### config.mk
export PLATFORM = asap7
export DESIGN_NAME = std_ram_sp_arb
export DESIGN_NICKNAME = d
export VERILOG_FILES = /design/src/rtl/std_ram_sp_arb.sv
export SDC_FILE = /design/constraint.sdc
export NUM_CORES = 1
export LEC_CHECK = 0
export BUFFER_PORTS_ARGS = -buffer_cell BUFx2_ASAP7_75t_R
export CAP_MARGIN = 20
export CELL_PAD_IN_SITES_DETAIL_PLACEMENT = 0
export CELL_PAD_IN_SITES_GLOBAL_PLACEMENT = 1
export CORE_UTILIZATION = 32
export CORNER = WC
export DETAILED_ROUTE_END_ITERATION = 10
export PLACE_DENSITY_LB_ADDON = 0.3
export SETUP_SLACK_MARGIN = 40.0
export SYNTH_ARGS = -nofsm -noshare
export SYNTH_HDL_FRONTEND = slang
export SYNTH_SLANG_ARGS = --single-unit
### constraint.sdc
# times in ps, capacitances in fF
create_clock -name clk -period 340 [get_ports clk]
set_input_delay 17 -clock clk [delete_from_list [all_inputs] [get_ports clk]]
set_output_delay 17 -clock clk [all_outputs]
set_load 2 [all_outputs]
### src/rtl/std_ram_sp_arb.sv
// Write/read request arbiter in front of a single-port RAM, with latency tracking and a credit-protected response FIFO.
// Optional macro STD_RAM_SP_ARB_STATS_EN adds 16-bit saturating grant/stall counters. Supports RAM_REG of 0 or 1.
module std_ram_sp_arb #(
  parameter int DW        = 32,
  parameter int DEPTH     = 32,
  parameter int AW        = $clog2(DEPTH),
  parameter int RAM_REG   = 1,
  parameter int RSP_DEPTH = 2
) (
  input  logic          clk,
  input  logic          reset,
  input  logic          wr_valid,
  output logic          wr_ready,
  input  logic [AW-1:0] wr_addr,
  input  logic [DW-1:0] wr_data,
  input  logic [DW-1:0] wr_mask,
  input  logic          rd_valid,
  output logic          rd_ready,
  input  logic [AW-1:0] rd_addr,
  output logic          rsp_valid,
  input  logic          rsp_ready,
  output logic [DW-1:0] rsp_data,
  output logic          ram_wr_en,
  output logic          ram_rd_en,
  output logic [DW-1:0] ram_wem,
  output logic [AW-1:0] ram_addr,
  output logic [DW-1:0] ram_din,
  input  logic [DW-1:0] ram_dout,
  output logic          busy
`ifdef STD_RAM_SP_ARB_STATS_EN
  ,
  output logic [15:0]   stat_wr,
  output logic [15:0]   stat_rd,
  output logic [15:0]   stat_stall
`endif
);

  localparam int PW = $clog2(RSP_DEPTH);
  localparam int CW = PW + 1;

  typedef enum logic {
    PRIO_WR = 1'b0,
    PRIO_RD = 1'b1
  } prio_e;

  prio_e         prio_q, prio_d;
  logic [AW-1:0] addr_q, addr_d;
  logic [PW-1:0] wr_ptr_q, wr_ptr_d;
  logic [PW-1:0] rd_ptr_q, rd_ptr_d;
  logic [CW-1:0] count_q, count_d;
  logic [DW-1:0] fifo_mem [RSP_DEPTH];

  logic       wr_grant, rd_grant, rd_eligible;
  logic       push, pop;
  logic [1:0] inflight;

  // Read data arrives at capture time; with a registered RAM that is one cycle after the grant.
  if (RAM_REG != 0) begin : g_reg_out
    logic pipe_q;
    always_ff @(posedge clk or posedge reset) begin
      if (reset) pipe_q <= 1'b0;
      else       pipe_q <= rd_grant;
    end
    assign push     = pipe_q;
    assign inflight = {1'b0, pipe_q};
  end else begin : g_comb_out
    assign push     = rd_grant;
    assign inflight = 2'd0;
  end

  assign rd_eligible = rd_valid && ((int'(count_q) + int'(inflight)) < RSP_DEPTH);

  // NOTE: every always_comb output gets a default first so no path leaves it unassigned (no latch).
  always_comb begin
    wr_grant = 1'b0;
    rd_grant = 1'b0;
    if (!reset) begin
      if (wr_valid && rd_eligible) begin
        if (prio_q == PRIO_WR) wr_grant = 1'b1;
        else                   rd_grant = 1'b1;
      end else if (wr_valid) begin
        wr_grant = 1'b1;
      end else if (rd_eligible) begin
        rd_grant = 1'b1;
      end
    end
  end

  always_comb begin
    prio_d = prio_q;
    addr_d = addr_q;
    if (wr_grant) begin
      prio_d = PRIO_RD;
      addr_d = wr_addr;
    end else if (rd_grant) begin
      prio_d = PRIO_WR;
      addr_d = rd_addr;
    end
  end

  assign wr_ready  = wr_grant;
  assign rd_ready  = rd_grant;
  assign ram_wr_en = wr_grant;
  assign ram_rd_en = rd_grant;
  assign ram_wem   = wr_grant ? wr_mask : '0;
  assign ram_addr  = addr_d;
  assign ram_din   = wr_data;

  assign rsp_valid = (count_q != '0);
  assign rsp_data  = fifo_mem[rd_ptr_q];
  assign pop       = rsp_valid && rsp_ready;
  assign busy      = rsp_valid || (inflight != 2'd0);

  always_comb begin
    wr_ptr_d = wr_ptr_q;
    rd_ptr_d = rd_ptr_q;
    count_d  = count_q;
    if (push) wr_ptr_d = wr_ptr_q + 1'b1;
    if (pop)  rd_ptr_d = rd_ptr_q + 1'b1;
    case ({push, pop})
      2'b10:   count_d = count_q + 1'b1;
      2'b01:   count_d = count_q - 1'b1;
      default: count_d = count_q;
    endcase
  end

  // NOTE: state registers use non-blocking assignments so all flops update from pre-edge values.
  always_ff @(posedge clk or posedge reset) begin
    if (reset) begin
      prio_q   <= PRIO_WR;
      addr_q   <= '0;
      wr_ptr_q <= '0;
      rd_ptr_q <= '0;
      count_q  <= '0;
    end else begin
      prio_q   <= prio_d;
      addr_q   <= addr_d;
      wr_ptr_q <= wr_ptr_d;
      rd_ptr_q <= rd_ptr_d;
      count_q  <= count_d;
    end
  end

  // NOTE: the FIFO storage has no reset; the count alone decides which entries are meaningful.
  always_ff @(posedge clk) begin
    if (push) fifo_mem[wr_ptr_q] <= ram_dout;
  end

`ifdef STD_RAM_SP_ARB_STATS_EN
  logic [15:0] stat_wr_q, stat_wr_d;
  logic [15:0] stat_rd_q, stat_rd_d;
  logic [15:0] stat_stall_q, stat_stall_d;

  always_comb begin
    stat_wr_d    = stat_wr_q;
    stat_rd_d    = stat_rd_q;
    stat_stall_d = stat_stall_q;
    if (wr_grant && (stat_wr_q != 16'hFFFF))                  stat_wr_d    = stat_wr_q + 16'd1;
    if (rd_grant && (stat_rd_q != 16'hFFFF))                  stat_rd_d    = stat_rd_q + 16'd1;
    if (rd_valid && !rd_ready && (stat_stall_q != 16'hFFFF))  stat_stall_d = stat_stall_q + 16'd1;
  end

  always_ff @(posedge clk or posedge reset) begin
    if (reset) begin
      stat_wr_q    <= '0;
      stat_rd_q    <= '0;
      stat_stall_q <= '0;
    end else begin
      stat_wr_q    <= stat_wr_d;
      stat_rd_q    <= stat_rd_d;
      stat_stall_q <= stat_stall_d;
    end
  end

  assign stat_wr    = stat_wr_q;
  assign stat_rd    = stat_rd_q;
  assign stat_stall = stat_stall_q;
`endif

endmodule

# Word-level counts from Yosys, hierarchy flattened
# Memory sizes are Yosys's and may differ from the RTL's.
# Index checks and enable logic that the tools add are counted.
[op_classes]
n_lt_le_gt_ge = 1
n_mux = 17
n_eq_ne = 2
add_sub_neg = 5
n_reduce_logical = 7
[op_table]
columns = ["cell", "count"]
rows = [
  ["$mux W32", 1],
  ["$mux W1", 13],
  ["$mux W5", 2],
  ["$reduce_bool A2 Y1", 3],
  ["$pmux W2 S2", 1],
  ["$add A2 B1 Y3", 1],
  ["$logic_and A1 B1 Y1", 3],
  ["$lt A3 B2 Y1 const B", 1],
  ["$add A1 B1 Y1 const B", 2],
  ["$add A2 B1 Y2 const B", 1],
  ["$eq A2 B1 Y1 const B", 1],
  ["$eq A2 B2 Y1 const B", 1],
  ["$sub A2 B1 Y2 const B", 1],
  ["$logic_or A1 B1 Y1", 1],
]
[totals]
register_bits = 11
out_inout_bits = 107
ram_bits = 64
n_memories = 1
wordCells = 39
[mem_list]
columns = ["name", "words", "width", "read_ports", "rd_clocked_by_memory_dff", "write_ports", "line", "rtl"]
rows = [
  ["fifo_mem", 2, 32, 1, 0, 1, "51", "logic [DW-1:0] fifo_mem [RSP_DEPTH];"],
]

# Logic depth before layout (Yosys ltp)
[depth]
ltp_word = 9
ltp_mapped = 7
ltp_nobuf = 6

# Least setup slack after synthesis
# No wires, ideal clock.
[synth_timing]
kind = "reg-to-reg"
startpoint = "register count_q[1]"
endpoint = "register addr_q[0]"
path_buffers = 2
arrival_ps = 347.0
period_less_slack_ps = 385.0
setup_time_ps = 38.0
path_stages_with_launch = 8
setup_slack_ps = -45.0
required_ps = 302.0
path_cell_list = "DFFASRHQNx1 BUFx6f OA211x2 AO21x2 INVx3 BUFx12f OR3x1 OA21x2"
[synth_between]
elab_chain_cells = 9
word_cells_on_any_way = 12
classes_between = "add/sub: 1; order compare: 1; mux: 8; reduce/logical: 2"
[synth_rtl]
columns = ["item", "line", "rtl"]
rows = [
  ["start, declared", "50", "logic [CW-1:0] count_q, count_d;"],
  ["start signal, assigned", "140", "count_q <= count_d;"],
  ["$add A2 B1 Y3 (*)", "71", "assign rd_eligible = rd_valid && ((int'(count_q) + int'(inflight)) < RSP_DEPTH);"],
  ["$lt A3 B2 Y1 (*)", "71", ""],
  ["$logic_and A1 B1 Y1 (*)", "71", ""],
  ["$mux W1", "83", "end else if (rd_eligible) begin"],
  ["$mux W1", "81", "end else if (wr_valid) begin"],
  ["$mux W1", "78", "if (wr_valid && rd_eligible) begin"],
  ["$mux W1", "77", "if (!reset) begin"],
  ["$mux W5", "95", "end else if (rd_grant) begin"],
  ["$mux W5 (*)", "92", "if (wr_grant) begin"],
  ["net ram_addr[0]", "26", "output logic [AW-1:0] ram_addr,"],
  ["end signal, assigned", "137", "addr_q <= addr_d;"],
  ["end, declared", "47", "logic [AW-1:0] addr_q, addr_d;"],
]
# The timed path passes the listed nets; every way through them passes the cells marked *.
# A chain may end at the register's enable or synchronous reset.

# Worst setup path after layout
[layout_timing]
startpoint = "register count_q[1]"
endpoint = "output port ram_addr[0]"
[layout_between]
elab_chain_cells = 9
word_cells_on_any_way = 12
classes_between = "add/sub: 1; order compare: 1; mux: 8; reduce/logical: 2"
[layout_rtl]
columns = ["item", "line"]
rows = [
  ["$add A2 B1 Y3 (*)", "71"],
  ["$lt A3 B2 Y1 (*)", "71"],
  ["$logic_and A1 B1 Y1 (*)", "71"],
  ["$mux W1", "83"],
  ["$mux W1", "81"],
  ["$mux W1", "78"],
  ["$mux W1", "77"],
  ["$mux W5", "95"],
  ["$mux W5 (*)", "92"],
  ["end, declared", "26"],
]
# Mark *: on every way between the ends. The rest lies on a longest branch, timed or not.

==> metrics.yaml <==
rrSetupSlack_ps: -11
ir_drop_mv: 3.80
tns_ps: -5301
clk_latency_ps: 93
p_comb_share_pct: 58.7
cp_max_fo: 11
ys_ff_latch: 75
cts_sinks: 75
dieArea_sq_um: 230
placed_cells: 659
place.gp.congestion: 0.530
regToRegEndpoint: "addr_q[0]"
die_y_um: 15.2
drc: 0
cp-end-kind: "output port"
setup_ws_ps: -103
synth_top_area_share_pct: 33.7
drive_above_1_share_pct: 61.3
slowest_delay_ps: 95
seqPwrFrac_pct: 32.8
vias: 4524
finClkSkew_ps: 5.71
holdPathEnd: "fifo_mem[1][4]"
startpoint_type: "register"
crit_slowest_cell: "DFFASRHQNx1"
cts_root_buf: "BUFx4"
coreArea_sq_um: 170
io_pins: 218
grt_pass1_vias: 4483
cellPowerDensity_mw_per_mm2: 16000
grt_max_degree: 28
drt_iter0_markers: 64
wl_m3_um: 640
period_share_pct: 130
numCtsBuffers: 9
critPathTopFamily: "flip-flops"
htree_levels: 3
yosysUniqueCellTypes: 25
synth_warnings: 1
syn_inst: 443
syn-cell-area_sq_um: 55.4
rr_worst_depth: 6
worstHoldStart: "ram_dout[4]"
clockBufferDepth: 2
fin_crit_ps: 443
die_w_um: 15.2
violations: "negative setup slack"
worstPathArrival_ps: 426
p_leak_nw: 1370
globalRouteTotalUtil_pct: 6.81
drt-m2-wl_um: 532
yosys-top-cells-area: "DFFHQNx1 34%, AO21x1 10%, NOR2x1 10%"
wl_m4_um: 98
reg2reg_from: "count_q[1]"
num_rows: 48
clk_pin_slew_worst_paths_ps: 37
ant_nets: 0
start_util_pct: 32.6
max_cap_violations: 0
outcome: "finished, violations left"
dp_hpwl_um: 857
grt-ovfl-total: 0
nNetsFinal: 804
first_pass_iters: 3
yosysTopAreaCell: "DFFHQNx1"
hp-class: "primary input to register"
grt_pass1_wl_mm: 2.00
cp_num_buf_inv: 2
path_class: "register to output port"
sw_frac_of_total_pct: 32.8
setup_viol: 83
hold_viol: 0
clkPwrFrac_pct: 8.5
portBuffers: 153
finalPower_w: 0.00142
antennaDiodeCount: 0
vias_per_cell: 5.70
wl_per_cell_um: 1.75
internal-power_w: 0.000955
final_cells: 793
worst_slew_pin_slew_ps: 78.1
syn_avg_cell_area_sq_um: 0.125
maxSlewViolCount: 0
area_growth_pct: 60.9
drt_wl_total_mm: 1.39
cts_tree: "built"
rsz0062_at_grt: "yes"
p_sw_w: 0.000466
worstPathCellList: "OA211x2 -> BUFx6f -> AND3x1 -> OR3x1 -> OA21x2 -> BUFx3"
fmax_ghz: 2.26
worstPathRequired_ps: 323
relSlewSlack_pct: 75.6
ys_seq_area_share_pct: 41.2
hold_depth: 4
[registers in the layout, summed over array words and instances (netlist names)]
register,flops
prio_q,1
rd_ptr_q,1
count_q,2
wr_ptr_q,1
g_reg_out.pipe_q,1
addr_q,5
fifo_mem,64
[cells in the mapped netlist]
cell type,instances
OA21x2,38
BUFx2,53
BUFx6f,1
OR4x1,1
AO21x2,1
INVx1,38
DFFHQNx1,64
OA211x2,2
NOR2x1,64
DFFASRHQNx1,11
XOR2x2,1
AO21x1,64
AOI21x1,7
OR3x1,6
AND2x2,16
TIEHIx1,1
BUFx3,7
INVx3,1
AND3x1,6
NOR2x2,1
NAND2x1,34
OAI21x1,2
BUFx12f,3
AND2x4,19
XNOR2x2,2
[metal layers]
layer | global-route usage [%] | share of wire, %
M2 | 13.6 | 38
M6 | 0.390 | 0.43
M7 | 0 | 0
M3 | 13.2 | 46
M4 | 2.28 | 7.1
M5 | 4.13 | 7.9
[tightest hold or removal path, cell delays in order]
cell and delay, ps:
BUFx2 23, BUFx2 26, BUFx2 28, AO21x1 30
[cells by family after synthesis]
family,share of synthesized area [%]
other,0.0789
flip-flops,41.2
AO/OA/AOI/OAI,19.6
XOR/XNOR,0.868
buffers and inverters,12.9
AND/OR/NAND/NOR,25.3
[per-stage QoR]
| step | hold slack, ps | instance area, sq um | setup slack (ps) | util [%] |
|---|---|---|---|---|
| floorplan | 27.2 | 56.7 | -43.6 | - |
| finish | 6.25 | 89.2 | -103 | 52.4 |
| global route | 0.226 | 89.2 | -120 | 52.4 |
| global placement | 34.0 | 66.5 | -9.07 | 39.1 |
| detailed placement | 34.0 | 66.5 | -11.6 | 39.1 |
| CTS | 2.67 | 81.9 | -108 | 48.1 |
[what timing repair did]
item | CTS | global route
hold buffers | 76 | 3
pin swaps | 10 | 19
cloned | 11 | 11
hold endpoints to repair | 82 | 4
endpoints found under the setup margin | 143 | 133
resized for setup | 188 | 110
setup buffers | 9 | 9
[placed cells by master (no fill, tap or decap), types with 2 or more instances in the layout]
master / count
BUFx12f: 22
AND2x6: 2
BUFx2: 169
BUFx4f: 4
OA211x2: 2
AOI21x1: 7
NAND2x1: 21
AO21x1: 64
INVx1: 37
BUFx6f: 83
INVx5: 2
OR3x1: 6
NAND2x2: 13
NOR2x2: 25
BUFx4: 9
XNOR2x2: 2
NOR2x1: 40
OA21x2: 38
OAI21x1: 2
DFFHQNx1: 64
TIEHIx1: 11
INVx3: 3
AND2x4: 20
BUFx3: 14
DFFASRHQNx1: 11
AND2x2: 14
AND3x1: 6
[worst max-delay path by stage]
| stage | startpoint | endpoint | slack, ps | cells after the start |
|---|---|---|---|---|
| 2_1_floorplan | count_q[1] | addr_q[0] | -44 | 7 |
| 3_3_place_gp | count_q[1] | ram_wem[29] | -9 | 6 |
| 3_5_place_dp | count_q[1] | ram_wem[23] | -12 | 6 |
| 4_1_cts | count_q[1] | ram_wem[18] | -108 | 6 |
| 5_1_grt | count_q[1] | ram_wem[21] | -120 | 6 |
| 6_report | count_q[1] | ram_addr[0] | -103 | 6 |
[power groups by stage]
stage | registers (W) | logic [W] | clock network, W
detailed placement | 0.000458 | 0.000535 | 0
CTS | 0.000451 | 0.000755 | 0.000123
global route | 0.000473 | 0.000872 | 0.000129
floorplan | 0.000452 | 0.000424 | 0
global placement | 0.000457 | 0.000532 | 0
finish | 0.000466 | 0.000836 | 0.000121
[area by class of cell]
type                            count  area [sq um]
Clock buffer                       11          1.11
Clock inverter                      4         0.321
Fill cell                         914          80.9
Inverter                           39          1.81
Multi-Input combinational cell    265          27.9
Sequential cell                    75          22.8
Tap cell                           96          2.80
Tie cell                           11         0.481
Timing Repair Buffer              291          31.9
Timing Repair inverter              1        0.0583
(Power assumes the default switching activity.)
